### src/rtl/fifo_write_arbiter_if.sv
// Write-side bus between the producers and the FIFO write arbiter.
interface fifo_write_arbiter_if #(
  parameter int unsigned NREQ = 4,
  parameter int unsigned DW   = 8
);
  logic [NREQ-1:0]    req;
  logic [NREQ*DW-1:0] data;
  logic [NREQ-1:0]    ack;
  logic               fifo_full;
  logic               fifo_wr;
  logic [DW-1:0]      fifo_wdata;
  logic [2:0]         owner;
  logic               busy;

  // Producer / FIFO side: presents requests and the full flag.
  modport master (
    output req, data, fifo_full,
    input  ack, fifo_wr, fifo_wdata, owner, busy
  );

  // Arbiter side.
  modport slave (
    input  req, data, fifo_full,
    output ack, fifo_wr, fifo_wdata, owner, busy
  );
endinterface

### src/rtl/fifo_write_arbiter.sv
// Round-robin arbiter sharing one FIFO write port among NREQ producers,
// with a per-grant burst limit and combinational full back-pressure.
module fifo_write_arbiter #(
  parameter int unsigned NREQ  = 4,
  parameter int unsigned DW    = 8,
  parameter int unsigned BURST = 4
) (
  input logic                 clk,
  input logic                 reset,
  fifo_write_arbiter_if.slave bus
);

  typedef enum logic {
    S_IDLE  = 1'b0,
    S_GRANT = 1'b1
  } state_t;

  state_t          r_state, w_state_nxt;
  logic [2:0]      r_owner, w_owner_nxt;
  logic [2:0]      r_ptr, w_ptr_nxt;
  logic [3:0]      r_cnt, w_cnt_nxt;
  logic [2:0]      w_owner_inc;
  logic            w_own_req;
  logic [DW-1:0]   w_own_data;
  logic            w_fire;
  logic            w_release;
  logic [NREQ-1:0] w_ack;

  // Lowest requesting index at or after p, wrapping modulo NREQ.
  function automatic logic [2:0] pick(input logic [NREQ-1:0] v, input logic [2:0] p);
    logic [2:0]  res;
    int unsigned idx;
    res = '0;
    // Scan offsets from largest to smallest so the nearest hit wins.
    for (int unsigned k = NREQ; k > 0; k--) begin
      idx = (32'(p) + k - 1) % NREQ;
      if (v[idx]) res = idx[2:0];
    end
    return res;
  endfunction

  assign w_owner_inc = (r_owner == 3'(NREQ - 1)) ? '0 : r_owner + 3'd1;

  // Select the current owner's request and byte.
  always_comb begin
    w_own_req  = 1'b0;
    w_own_data = '0;
    for (int unsigned i = 0; i < NREQ; i++) begin
      if (r_owner == 3'(i)) begin
        w_own_req  = bus.req[i];
        w_own_data = bus.data[i*DW +: DW];
      end
    end
  end

  // Acceptance and FIFO write drive; full blocks acceptance in the same cycle.
  always_comb begin
    w_fire = (r_state == S_GRANT) && w_own_req && !bus.fifo_full;
    w_ack  = '0;
    for (int unsigned i = 0; i < NREQ; i++) begin
      if (w_fire && (r_owner == 3'(i))) w_ack[i] = 1'b1;
    end
  end

  assign bus.ack        = w_ack;
  assign bus.fifo_wr    = w_fire;
  assign bus.fifo_wdata = w_fire ? w_own_data : '0;
  assign bus.owner      = r_owner;
  assign bus.busy       = (r_state == S_GRANT);

  assign w_release = !w_own_req || (w_fire && (r_cnt == 4'(BURST - 1)));

  // Next-state logic: arbitration, release and burst counting.
  always_comb begin
    w_state_nxt = r_state;
    w_owner_nxt = r_owner;
    w_ptr_nxt   = r_ptr;
    w_cnt_nxt   = r_cnt;
    case (r_state)
      S_IDLE: begin
        if (|bus.req) begin
          w_state_nxt = S_GRANT;
          w_owner_nxt = pick(bus.req, r_ptr);
          w_cnt_nxt   = '0;
        end
      end
      S_GRANT: begin
        if (w_release) begin
          w_ptr_nxt = w_owner_inc;
          // On a dropped request the owner's bit is already clear, so req
          // itself is the candidate set in both release cases.
          if (|bus.req) begin
            w_owner_nxt = pick(bus.req, w_owner_inc);
            w_cnt_nxt   = '0;
          end else begin
            w_state_nxt = S_IDLE;
          end
        end else if (w_fire) begin
          w_cnt_nxt = r_cnt + 4'd1;
        end
      end
      default: w_state_nxt = S_IDLE;
    endcase
  end

  // State registers with asynchronous active-low clear.
  always_ff @(posedge clk or negedge reset) begin
    if (!reset) begin
      r_state <= S_IDLE;
      r_owner <= '0;
      r_ptr   <= '0;
      r_cnt   <= '0;
    end else begin
      r_state <= w_state_nxt;
      r_owner <= w_owner_nxt;
      r_ptr   <= w_ptr_nxt;
      r_cnt   <= w_cnt_nxt;
    end
  end

endmodule
### src/flat_wrapper.sv
// flat-port wrapper written by rule: the top's interface ports become plain ports
module fifo_write_arbiter_flat 
#(
  parameter int unsigned NREQ  = 4,
  parameter int unsigned DW    = 8,
  parameter int unsigned BURST = 4
)
  (clk, reset, bus_req, bus_data, bus_fifo_full, bus_ack, bus_fifo_wr, bus_fifo_wdata, bus_owner, bus_busy);
  fifo_write_arbiter_if #(.NREQ(NREQ), .DW(DW)) bus_i ();
  input logic clk;
  input logic reset;
  input wire logic [$bits(bus_i.req)-1:0] bus_req;
  input wire logic [$bits(bus_i.data)-1:0] bus_data;
  input wire logic [$bits(bus_i.fifo_full)-1:0] bus_fifo_full;
  output wire logic [$bits(bus_i.ack)-1:0] bus_ack;
  output wire logic [$bits(bus_i.fifo_wr)-1:0] bus_fifo_wr;
  output wire logic [$bits(bus_i.fifo_wdata)-1:0] bus_fifo_wdata;
  output wire logic [$bits(bus_i.owner)-1:0] bus_owner;
  output wire logic [$bits(bus_i.busy)-1:0] bus_busy;
  assign bus_i.req = bus_req;
  assign bus_i.data = bus_data;
  assign bus_i.fifo_full = bus_fifo_full;
  assign bus_ack = bus_i.ack;
  assign bus_fifo_wr = bus_i.fifo_wr;
  assign bus_fifo_wdata = bus_i.fifo_wdata;
  assign bus_owner = bus_i.owner;
  assign bus_busy = bus_i.busy;
  fifo_write_arbiter #(.NREQ(NREQ), .DW(DW), .BURST(BURST)) u_core (.clk(clk), .reset(reset), .bus(bus_i));
endmodule
### config.mk
export PLATFORM = asap7
export DESIGN_NAME = fifo_write_arbiter_flat
export DESIGN_NICKNAME = d
export VERILOG_FILES = /design/src/rtl/fifo_write_arbiter_if.sv /design/src/rtl/fifo_write_arbiter.sv /design/src/flat_wrapper.sv
export SDC_FILE = /design/constraint.sdc
export NUM_CORES = 1
export LEC_CHECK = 0
export BUFFER_PORTS_ARGS = -buffer_cell BUFx4_ASAP7_75t_R
export CORE_MARGIN = 1.2
export CORE_UTILIZATION = 45
export CORNER = TC
export CTS_CLUSTER_SIZE = 30
export DETAILED_ROUTE_END_ITERATION = 6
export PLACE_DENSITY = 0.76
export SYNTH_ARGS = -nofsm -noshare
export SYNTH_HDL_FRONTEND = slang
export SYNTH_SLANG_ARGS = --single-unit
### constraint.sdc
# times in ps, capacitances in fF
create_clock -name clk -period 350 [get_ports clk]
set_input_delay 17.5 -clock clk [delete_from_list [all_inputs] [get_ports clk]]
set_output_delay 17.5 -clock clk [all_outputs]
set_load 0.5 [all_outputs]
# Word-level counts from Yosys, hierarchy flattened
# Index checks and enable logic that the tools add are counted.
[word_totals]
output_inout_bits = 17
in_bits = 39
register_bits = 10
wordCells = 102
[classes]
bitwise = 1
magnitude_cmp = 8
n_reduce_logical = 14
n_mux = 49
add_sub_neg = 18
eq_ne = 8
[ops]
columns = ["op", "n"]
rows = [
  ["two-way mux 8 bit", 5],
  ["< comparator 2 x 3 -> 1 bit, second input constant", 8],
  ["two-way mux 1 bit", 18],
  ["two-way mux 2 bit", 9],
  ["binary-select mux 1 bit (select 2 bit)", 8],
  ["subtractor 2 x 1 -> 2 bit, second input constant", 8],
  ["two-way mux 4 bit", 3],
  ["adder 2 x 1 -> 2 bit, second input constant", 5],
  ["two-way mux 3 bit", 3],
  ["adder 2 bit, second input constant", 4],
  ["case mux 4 bit (2 select lines)", 1],
  ["logical AND 1 bit", 7],
  ["== test 3 x 2 -> 1 bit, second input constant", 2],
  ["case mux 3 bit (2 select lines)", 1],
  ["adder 4 x 1 -> 4 bit, second input constant", 1],
  ["== test 4 x 2 -> 1 bit, second input constant", 1],
  ["inequality test 2 bit, second input constant", 2],
  ["OR reduction 4 bit", 1],
  ["== test 3 x 1 -> 1 bit, second input constant", 1],
  ["logical NOT 3 bit", 1],
  ["inequality test 3 bit, second input constant", 1],
  ["AND reduction 3 bit", 1],
  ["logical NOT 1 bit", 2],
  ["inequality test 2 x 1 -> 1 bit, second input constant", 1],
  ["other kinds (4)", 4],
]

# Logic depth before layout (Yosys ltp)
# Gate-level depths: netlist (run 1).
[logic_depth]
ltp_word = 13
mapped_depth = 9
mapped_depth_nobuf = 6

# Worst setup path before layout (run 1)
# OpenSTA, ideal clock, no wires.
[synth_timing]
path_kind = "reg-to-reg"
from = "reg u_core.r_owner[0] (netlist: u_core.bus.owner[0])"
to = "reg u_core.r_cnt[3]"
setup_slack_ps = 53.2
synth_period_minus_slack_ps = 296.8
path_buffers = 2
path_stages_with_launch = 9
required_ps = 326.8
arrival_time_ps = 273.6
setup_time_ps = 23.2
cell_sequence = "DFFASRHQNx1 -> BUFx6f -> NAND2x1 -> OA211x2 -> OR3x1 -> BUFx6f -> OR5x1 -> XNOR2x1 -> AOI21x1"
[synth_between]
elab_chain_len = 11
word_cells_on_any_way = 16
cone_classes = "4 x eq/ne; 6 x mux; 6 x reduce/logical"
[synth_rtl]
columns = ["element", "line_no", "source"]
rows = [
  ["from (decl)", "fifo_write_arbiter.sv:19", "logic [2:0] r_owner, w_owner_nxt;"],
  ["from (signal assigned)", "fifo_write_arbiter.sv:115", "r_owner <= w_owner_nxt;"],
  ["logical NOT 3 bit", "fifo_write_arbiter.sv:49", "if (r_owner == 3'(i)) begin"],
  ["two-way mux 1 bit (3 in series)", "fifo_write_arbiter.sv:49", ""],
  ["two-way mux 1 bit *", "fifo_write_arbiter.sv:49", ""],
  ["logical AND 1 bit (2 in series)", "fifo_write_arbiter.sv:58", "w_fire = (r_state == S_GRANT) && w_own_req && !bus.fifo_full;"],
  ["logical AND 1 bit", "fifo_write_arbiter.sv:71", "assign w_release = !w_own_req || (w_fire && (r_cnt == 4'(BURST - 1)));"],
  ["logical OR 1 bit", "fifo_write_arbiter.sv:71", ""],
  ["two-way mux 4 bit", "fifo_write_arbiter.sv:88", "if (w_release) begin"],
  ["case mux 4 bit (2 select lines)", "fifo_write_arbiter.sv:79", "case (r_state)"],
  ["to (signal assigned)", "fifo_write_arbiter.sv:117", "r_cnt <= w_cnt_nxt;"],
  ["to (decl)", "fifo_write_arbiter.sv:21", "logic [3:0] r_cnt, w_cnt_nxt;"],
]
# Mark *: on every way between the ends. The rest lies on a longest branch, timed or not.
# A chain may end at the register's enable or synchronous reset.

# Worst setup path after layout (run 1)
[layout_timing]
from = "reg u_core.r_owner[0] (netlist: u_core.bus.owner[0])"
to = "out bus_fifo_wdata[6]"
[layout_between]
elab_chain_len = 8
word_cells_on_any_way = 15
cone_classes = "3 x eq/ne; 9 x mux; 3 x reduce/logical"
[layout_rtl]
columns = ["element", "line_no", "source"]
rows = [
  ["logical NOT 3 bit", "fifo_write_arbiter.sv:49", ""],
  ["two-way mux 1 bit (4 in series)", "fifo_write_arbiter.sv:49", ""],
  ["logical AND 1 bit (2 in series)", "fifo_write_arbiter.sv:58", ""],
  ["two-way mux 8 bit *", "fifo_write_arbiter.sv:67", "assign bus.fifo_wdata = w_fire ? w_own_data : '0;"],
  ["to (decl)", "flat_wrapper.sv:17", "output wire logic [$bits(bus_i.fifo_wdata)-1:0] bus_fifo_wdata;"],
]
# Marked as above.

==> flow_summary.toml, run 1 <==
[status]
status = "finished, final reports clean"

[clocking]
tritoncts = "built"
worstSkewPairLatency_ps = 39
clock-sinks = 9
cts_made_buffers = 3
clockRootBuffer = "BUFx2"
cts_buffer_depth = 2
htree_levels = 1
path_clk_slew_ps = 19

[synth]
syn_inst = 150
synth.avg_cell_area_um2 = 0.111
ys_top_cells_by_area = "DFFASRHQNx1, AO21x1, OA211x2, AND2x2, OA21x2"
netlist-cell-type-count = 30
synth-seq-cells = 9
synth_area_um2 = 16.6
synth_top_area_share_pct = 20.5
synth_seq_area_share_pct = 20.5
yosysWarnings = 1
synth_top_area_cell = "DFFASRHQNx1"

[routing]
drtAntennaViolNets = 0
wl_m3_um = 206
routedLengthm2_um = 123
wl_m4_um = 58
drtIter0Drc = 48
first_pass_iters = 2
wl_per_cell_um = 1.70
drt-total-wl_um = 429
vias = 1624
routed_via_density = 6.42
drc = 0

[place]
dp.cells = 246
port_buffers = 54
place_area_um2 = 22.9
dpl.hpwl_um = 361
gp_congestion = 0.502

[final_layout]
regArea_um2 = 3.41
drive_gt1_share_pct = 56.4
fin_cells = 253
multi_input_area_um2 = 11.3
fin_util_pct = 69.1
stdcell_area_um2 = 23.5
n_fill_cell = 206
nets = 251
area_growth_pct = 41.1
antenna_cells = 0

[worst_setup_path]
criticalPathCategory = "flip-flop to primary output"
cp.arrival_ps = 317
cp-end-kind = "primary output"
start_kind = "flip-flop"
cp_data_required_time_ps = 333
reg2reg_depth = 6
crit_fanout = 12

[timing]
report.final.hold_viol_count = 0
worst_pin_slew_ps = 59.9
fin_crit_ps = 334
fmax_ghz = 2.99
relSlewSlack_pct = 81.3
fin_crit_sh_pct = 95.5
tns_ps = 0
clock_skew_ps = 3.13
drv_slew = 0
setup_viol = 0
rsz0062_at_grt = "false"

[global_routing]
grt_overflow = 0
grt_pass1_vias = 1636
grtUsageTotal_pct = 7.53
grt_max_degree = 22
grt_first_pass_wirelength_um = 687

[floorplanning]
fp.coreArea_um2 = 34.0
design.die.area_um2 = 71.9
fp.dieH_um = 8.48
io_pins = 56
die_width_um = 8.48
row_count = 21
start_util_pct = 48.9

[power_and_ir_drop]
leakagePower_uw = 0.0201
irDropWorstVdd_v = 0.00362
powerDensity_nw_per_um2 = 15300

[hold_path]
hold_path.class = "input port to async pin"

[flow_run]
maxCapViolCount = 0
## cell usage after synthesis
| library cell | n |
|---|---|
| AO21x1 | 24 |
| AND2x2 | 17 |
| OA211x2 | 13 |
| INVx1 | 11 |
| DFFASRHQNx1 | 9 |
| BUFx2 | 8 |
| OR2x2 | 8 |
| NAND2x1 | 7 |
| OA21x2 | 7 |
| AND3x1 | 6 |
| NOR2x1 | 6 |
| AOI21x1 | 4 |
| BUFx6f | 4 |
| OAI21x1 | 4 |
| OR3x1 | 4 |
| OR4x1 | 3 |
| AO221x1 | 2 |
| AND4x1 | 1 |
| AO32x1 | 1 |
| BUFx3 | 1 |
| BUFx4f | 1 |
| INVx3 | 1 |
| OA22x2 | 1 |
| OA31x2 | 1 |
| OR4x2 | 1 |
| OR5x1 | 1 |
| TIEHIx1 | 1 |
| TIELOx1 | 1 |
| XNOR2x1 | 1 |
| XNOR2x2 | 1 |
## worst max-delay path: stages, from the launching register on
cell and delay, ps:
DFFASRHQNx1 79, BUFx3 31, INVx1 22, BUFx3 35, AO21x1 26, OR2x2 23
OA211x2 35, BUFx4 26
## power breakdown
group	leakage [µW]	switching [µW]	internal, µW	total, µW
sequential	0.00153	15.6	41.6	57.3
clock	0.000273	10.3	11.5	21.8
combinational	0.0183	118	163	280
## logic make-up (layout without fill, tap and decap cells)
logic type	after synthesis	after routing	share of synthesized area (%)
and+or+nand+nor	54	54	29.1
DFF	9	9	20.5
buffers and inverters	26	79	11.6
xor gates and xnor gates	2	2	2.02
AOI/OAI and AO/OA	57	57	36.3
other	2	10	0.526
## per-stage QoR
step	setup slack (ps)	power, µW	hold slack (ps)
finish	15.8	359	12.0
global route	6.48	375	9.81
CTS	11.7	359	11.5
detailed placement	30.7	333	20.3
global placement	36.6	330	20.1
floorplan	53.2	282	-3.66
## state kept, by name, summed over array words and instances (netlist names)
signal and flops:
u_core.bus.busy 1, u_core.bus.owner 2, u_core.r_cnt 4, u_core.r_ptr 2
## per-layer routing
layer	track usage, %	vias up	part of all wire, %
M1	-	633	-
M2	13.4	836	29
M3	15.8	118	48
M4	3.85	37	14
M5	3.77	0	9.3
M6	0	0	0
M7	0	-	0
## final cells by class
cell class	count	share of cell area, %
Multi-Input combinational cell	113	48.1
Timing Repair Buffer	63	26.7
Sequential cell	9	14.5
Tap cell	42	5.22
Inverter	12	2.36
Tie cell	10	1.86
Clock buffer	4	1.24
## what timing repair did
item | CTS | global route
hold buffers | 2 | 0
endpoints found under the setup margin | 12 | 3
setup buffers | 1 | 0
hold endpoints to repair | 9 | 0
gates resized for setup | 1 | 1
## path summary, 6_finish.rpt
check                               startpoint                   to  slack, ps
max reg2reg                u_core.bus.owner[0]      u_core.r_cnt[3]         52
max in group asynchronous                reset      u_core.r_cnt[1]        322
min in group clk                 bus_fifo_full      u_core.r_cnt[1]         15
min reg2reg                    u_core.r_cnt[1]      u_core.r_cnt[1]         64
min                                      reset  u_core.bus.owner[0]         12
max                        u_core.bus.owner[0]    bus_fifo_wdata[6]         16
## placed cells by master (no fill, tap or decap), drive strengths merged, types with 7 or more instances in the layout
| cell type | count |
|---|---|
| OA211 | 13 |
| OR2 | 8 |
| AND2 | 17 |
| TIEHI | 9 |
| INV | 12 |
| BUF | 67 |
| DFFASRHQN | 9 |
| AO21 | 24 |
| OA21 | 7 |
| NAND2 | 7 |
No activity file was read; power rests on OpenSTA's default activity.
==> run 2, diff against run 1 <==
--- a/config.mk
+++ b/config.mk
@@ -7,11 +7,11 @@
 export LEC_CHECK = 0
 export BUFFER_PORTS_ARGS = -buffer_cell BUFx4_ASAP7_75t_R
 export CORE_MARGIN = 1.2
-export CORE_UTILIZATION = 45
+export CORE_UTILIZATION = 40
 export CORNER = TC
 export CTS_CLUSTER_SIZE = 30
 export DETAILED_ROUTE_END_ITERATION = 6
-export PLACE_DENSITY = 0.76
+export PLACE_DENSITY = 0.69
 export SYNTH_ARGS = -nofsm -noshare
 export SYNTH_HDL_FRONTEND = slang
 export SYNTH_SLANG_ARGS = --single-unit
==> flow_summary.toml, run 2 (same netlist as run 1, synthesis figures left out) <==
[worst_setup_path]
path_buf_inv = 4
reg2reg_depth = 6
crit_fanout = 19
r2r_slack_ps = 39
start_kind = "flip-flop"
criticalPathCategory = "flip-flop to primary output"
critPathMaxStageDelay_ps = 80
cp.arrival_ps = 322
cp_top_family = "buffers and inverters"
r2r_start = "u_core.bus.owner[0]"
path_cells = "BUFx3, INVx1, BUFx5, AO21x1, OR2x2, OA211x2, BUFx4"
cp-end-kind = "primary output"
cp_data_required_time_ps = 333
critical_path.slowest_cell = "DFFASRHQNx1"
rr_endpoint = "u_core.r_cnt[3]"

[clocking]
cts_made_buffers = 3
worstSkewPairLatency_ps = 40
path_clk_slew_ps = 21
clockRootBuffer = "BUFx2"
tritoncts = "built"
clock-sinks = 9
htree_levels = 1
cts_buffer_depth = 2

[place]
gp_congestion = 0.491
dp.cells = 250
port_buffers = 54
dpl.hpwl_um = 353

[floorplanning]
fp.dieH_um = 8.85
fp.coreArea_um2 = 39.6
die_width_um = 8.85
design.die.area_um2 = 78.3
io_pins = 56
start_util_pct = 42.0
row_count = 23

[final_layout]
antenna_cells = 0
drive_gt1_share_pct = 57.0
fin_cells = 260
final_common_cell = "BUFx4"
multi_input_area_um2 = 11.4
nets = 254
final_cell_mix = "BUFx4, AO21x1, AND2x2, OA211x2, INVx1"
largest_register = "u_core.r_cnt"
area_growth_pct = 44.7
regArea_um2 = 3.41
n_fill_cell = 241
largest_reg_flops = 4

[power_and_ir_drop]
irDropWorstVdd_v = 0.00436
leakagePower_uw = 0.0207
powerDensity_nw_per_um2 = 15700

[timing]
rsz0062_at_grt = "false"
relSlewSlack_pct = 81.6
tns_ps = 0
fmax_ghz = 2.94
worst_pin_slew_ps = 59.0
fin_crit_sh_pct = 97.1
hold-worst-slack_ps = 8.95
report.final.hold_viol_count = 0
fin_crit_ps = 340
clock_skew_ps = 2.73
setup_viol = 0
drv_slew = 0

[flow_run]
maxCapViolCount = 0

[global_routing]
grt_max_degree = 20
grt_first_pass_wirelength_um = 678
grt_overflow = 0
grt_pass1_vias = 1545
grtUsageTotal_pct = 6.67

[routing]
wl_per_cell_um = 1.65
drc = 0
drt-total-wl_um = 430
routed_via_density = 6.32
drtAntennaViolNets = 0
first_pass_iters = 2
vias = 1642
drtIter0Drc = 41

[hold_path]
hold_path.class = "input port to async pin"

[status]
status = "finished, final reports clean"
## run 2: through the flow
step,instance area [µm²],total power [µW],util [%],setup WS (ps)
2_1_floorplan,17.0,282,-,53.2
3_3_place_gp,23.0,331,58.1,43.6
3_5_place_dp,23.0,333,58.1,37.4
4_1_cts,23.7,369,59.9,3.04
5_1_grt,24.1,396,60.8,2.14
6_report,24.1,379,60.8,10.2
## run 2: power breakdown
group | leakage (µW) | switching, µW | internal [µW]
logic | 0.0186 | 121 | 169
clock network | 0.000512 | 11.8 | 20.7
registers | 0.00153 | 14.9 | 41.5
## run 2: final cells by class
class                           instances  share of cell area, %
Clock buffer                            4                   1.76
Inverter                               12                   2.30
Multi-Input combinational cell        114                   47.5
Sequential cell                         9                   14.2
Tap cell                               46                   5.57
Tie cell                               10                   1.82
Timing Repair Buffer                   65                   26.9
## run 2: timing repair
| item | CTS | global route |
|---|---|---|
| cloned | 0 | 1 |
| endpoints found under the hold margin | 9 | 0 |
| hold buffers | 2 | 0 |
| setup endpoints to repair | 12 | 12 |
| setup buffers | 1 | 2 |
| gates resized for setup | 1 | 4 |
## run 2: worst max path at each step
stage | startpoint | endpoint | cells past startpoint | slack (ps)
6_report | u_core.bus.owner[0] | bus_fifo_wdata[4] | 7 | 10
5_1_grt | u_core.bus.owner[0] | bus_fifo_wdata[2] | 7 | 2
4_1_cts | u_core.bus.owner[0] | bus_fifo_wdata[4] | 7 | 3
3_5_place_dp | u_core.bus.owner[0] | bus_fifo_wdata[6] | 6 | 37
3_3_place_gp | u_core.bus.owner[1] | bus_fifo_wdata[0] | 6 | 44
2_1_floorplan | u_core.bus.owner[0] | u_core.r_cnt[3] | 8 | 53
## run 2: metal layers
layer / wire length, µm / up-vias / track usage (%)
M3: 205 / 115 / 13.6
M2: 133 / 836 / 12.6
M7: 0 / - / 0
M5: 47 / 0 / 4.03
M4: 43 / 52 / 2.22
M6: 0 / 0 / 0
M1: - / 639 / -
## run 2: tightest hold or removal path, stage by stage
cell   delay [ps]
BUFx2          13
BUFx4          21
BUFx2          30
==> run 3, diff against run 2 <==
--- a/config.mk
+++ b/config.mk
@@ -11,7 +11,7 @@
 export CORNER = TC
 export CTS_CLUSTER_SIZE = 30
 export DETAILED_ROUTE_END_ITERATION = 6
-export PLACE_DENSITY = 0.69
+export PLACE_DENSITY = 0.72
 export SYNTH_ARGS = -nofsm -noshare
 export SYNTH_HDL_FRONTEND = slang
 export SYNTH_SLANG_ARGS = --single-unit
==> constraint.sdc (replaced) <==
# times in ps, capacitances in fF
create_clock -name clk -period 310 [get_ports clk]
set_input_delay 15.5 -clock clk [delete_from_list [all_inputs] [get_ports clk]]
set_output_delay 15.5 -clock clk [all_outputs]
set_load 0.5 [all_outputs]
==> flow_summary.toml, run 3 (same netlist as run 1, synthesis figures left out) <==
[status]
status = "finished with violations"
violations = "negative setup slack"

[final_layout]
final_cell_mix = "BUFx4, AO21x1, AND2x2, OA211x2, INVx1"
largest_register = "u_core.r_cnt"
area_growth_pct = 47.2
largest_reg_flops = 4
n_fill_cell = 221
fin_util_pct = 61.9
drive_gt1_share_pct = 57.2
antenna_cells = 0
final_common_cell = "BUFx4"
nets = 255

[routing]
wl_per_cell_um = 1.66
routedLengthm2_um = 142
drt-total-wl_um = 432
routed_via_density = 6.09
first_pass_iters = 2
vias = 1590
drtIter0Drc = 26
drtAntennaViolNets = 0
wl_m4_um = 33
wl_m3_um = 199
drc = 0

[place]
dpl.hpwl_um = 356
gp_congestion = 0.498
port_buffers = 54

[worst_setup_path]
cp.arrival_ps = 306
criticalPathCategory = "flip-flop to primary output"
cp-end-kind = "primary output"
cp_data_required_time_ps = 295
start_kind = "flip-flop"
crit_fanout = 7

[clocking]
path_clk_slew_ps = 19
worstSkewPairLatency_ps = 39
tritoncts = "built"
clock-sinks = 9
cts_buffer_depth = 2
clockRootBuffer = "BUFx2"
cts_made_buffers = 3
htree_levels = 1

[power_and_ir_drop]
leakagePower_uw = 0.0218
irDropWorstVdd_v = 0.00409
powerDensity_nw_per_um2 = 17700

[global_routing]
grt_pass1_vias = 1556
grt_overflow = 0
grt_first_pass_wirelength_um = 699
grtUsageTotal_pct = 6.89
grt_max_degree = 21

[timing]
fin_crit_ps = 321
rsz0062_at_grt = "true"
setup_viol = 12
hold-worst-slack_ps = 8.18
clock_skew_ps = 2.71
report.final.hold_viol_count = 0
fmax_ghz = 3.11
worst_pin_slew_ps = 61.0
drv_slew = 0
fin_crit_sh_pct = 104
relSlewSlack_pct = 80.9
postLayoutSetupSlackWorst_ps = -11.5

[flow_run]
maxCapViolCount = 0

[floorplanning]
die_width_um = 8.85
design.die.area_um2 = 78.3
io_pins = 56
row_count = 23
fp.dieH_um = 8.85
fp.coreArea_um2 = 39.6
start_util_pct = 42.0

[hold_path]
hold_path.class = "input port to async pin"
-- run 3: changes by cell type in the layout (fill, tap and decap cells not counted) --
cell / before / now
BUFx2: 5 / 6
BUFx4: 54 / 42
BUFx6f: 0 / 9
BUFx4f: 0 / 5
BUFx5: 1 / 0
BUFx10: 1 / 0
-- run 3: layer usage --
layer  part of all wire (%)  GRT usage (%)
M7                        0              0
M6                        0              0
M5                       13           4.74
M4                      7.6           2.22
M3                       46           13.3
M2                       33           13.5
-- run 3: final cells by class --
class	instances	area [µm²]	area share [%]
Sequential cell	9	3.41	13.9
Tap cell	46	1.34	5.48
Inverter	12	0.554	2.26
Clock buffer	4	0.292	1.19
Timing Repair Buffer	66	7.03	28.7
Multi-Input combinational cell	114	11.4	46.7
Tie cell	10	0.437	1.79
-- run 3: path summary, 6_finish.rpt --
check | end | slack (ps) | depth (start not counted) | start
max | bus_fifo_wdata[3] | -11 | 7 | u_core.bus.owner[0]
min | u_core.bus.owner[0] | 8 | 3 | reset
max reg2reg | u_core.r_cnt[3] | 2 | 7 | u_core.bus.owner[0]
min reg2reg | u_core.r_cnt[1] | 64 | 1 | u_core.r_cnt[1]
max in group asynchronous | u_core.r_cnt[2] | 286 | 3 | reset
min in group clk | u_core.r_cnt[1] | 14 | 3 | bus_fifo_full
-- run 3: per-stage QoR --
stage | instances | TNS (ps) | total power [µW] | worst slack, ps | cell area, µm²
finish | 261 | -125 | 434 | -11.5 | 24.5
detailed placement | 250 | 0 | 376 | 2.76 | 23.0
global route | 261 | -250 | 454 | -22.4 | 24.5
floorplan | 158 | 0 | 318 | 13.2 | 17.0
global placement | 250 | 0 | 373 | 9.66 | 23.0
CTS | 261 | -143 | 435 | -13.3 | 24.5
-- run 3: critical path, cell delays in order (launching register included) --
cell and delay, ps:
DFFASRHQNx1 74, BUFx3 28, NAND2x1 8, OA211x2 37
OR3x2 49, NOR2x2 22, OA211x2 32, BUFx6f 16
-- run 3: power breakdown --
group / internal (µW) / switching, µW / total, µW
Clock: 13.0 / 12.3 / 25.3
Combinational: 203 / 143 / 346
Sequential: 46.9 / 15.9 / 62.9
Total: 263 / 171 / 434
-- run 3: what timing repair did --
| action | in CTS | in global routing |
|---|---|---|
| setup endpoints to repair | 13 | 16 |
| setup buffers | 4 | 0 |
| hold buffers | 2 | 0 |
| gates cloned | 1 | 0 |
| hold endpoints to repair | 9 | 0 |
| resized for setup | 27 | 0 |
| pin swaps | 13 | 9 |
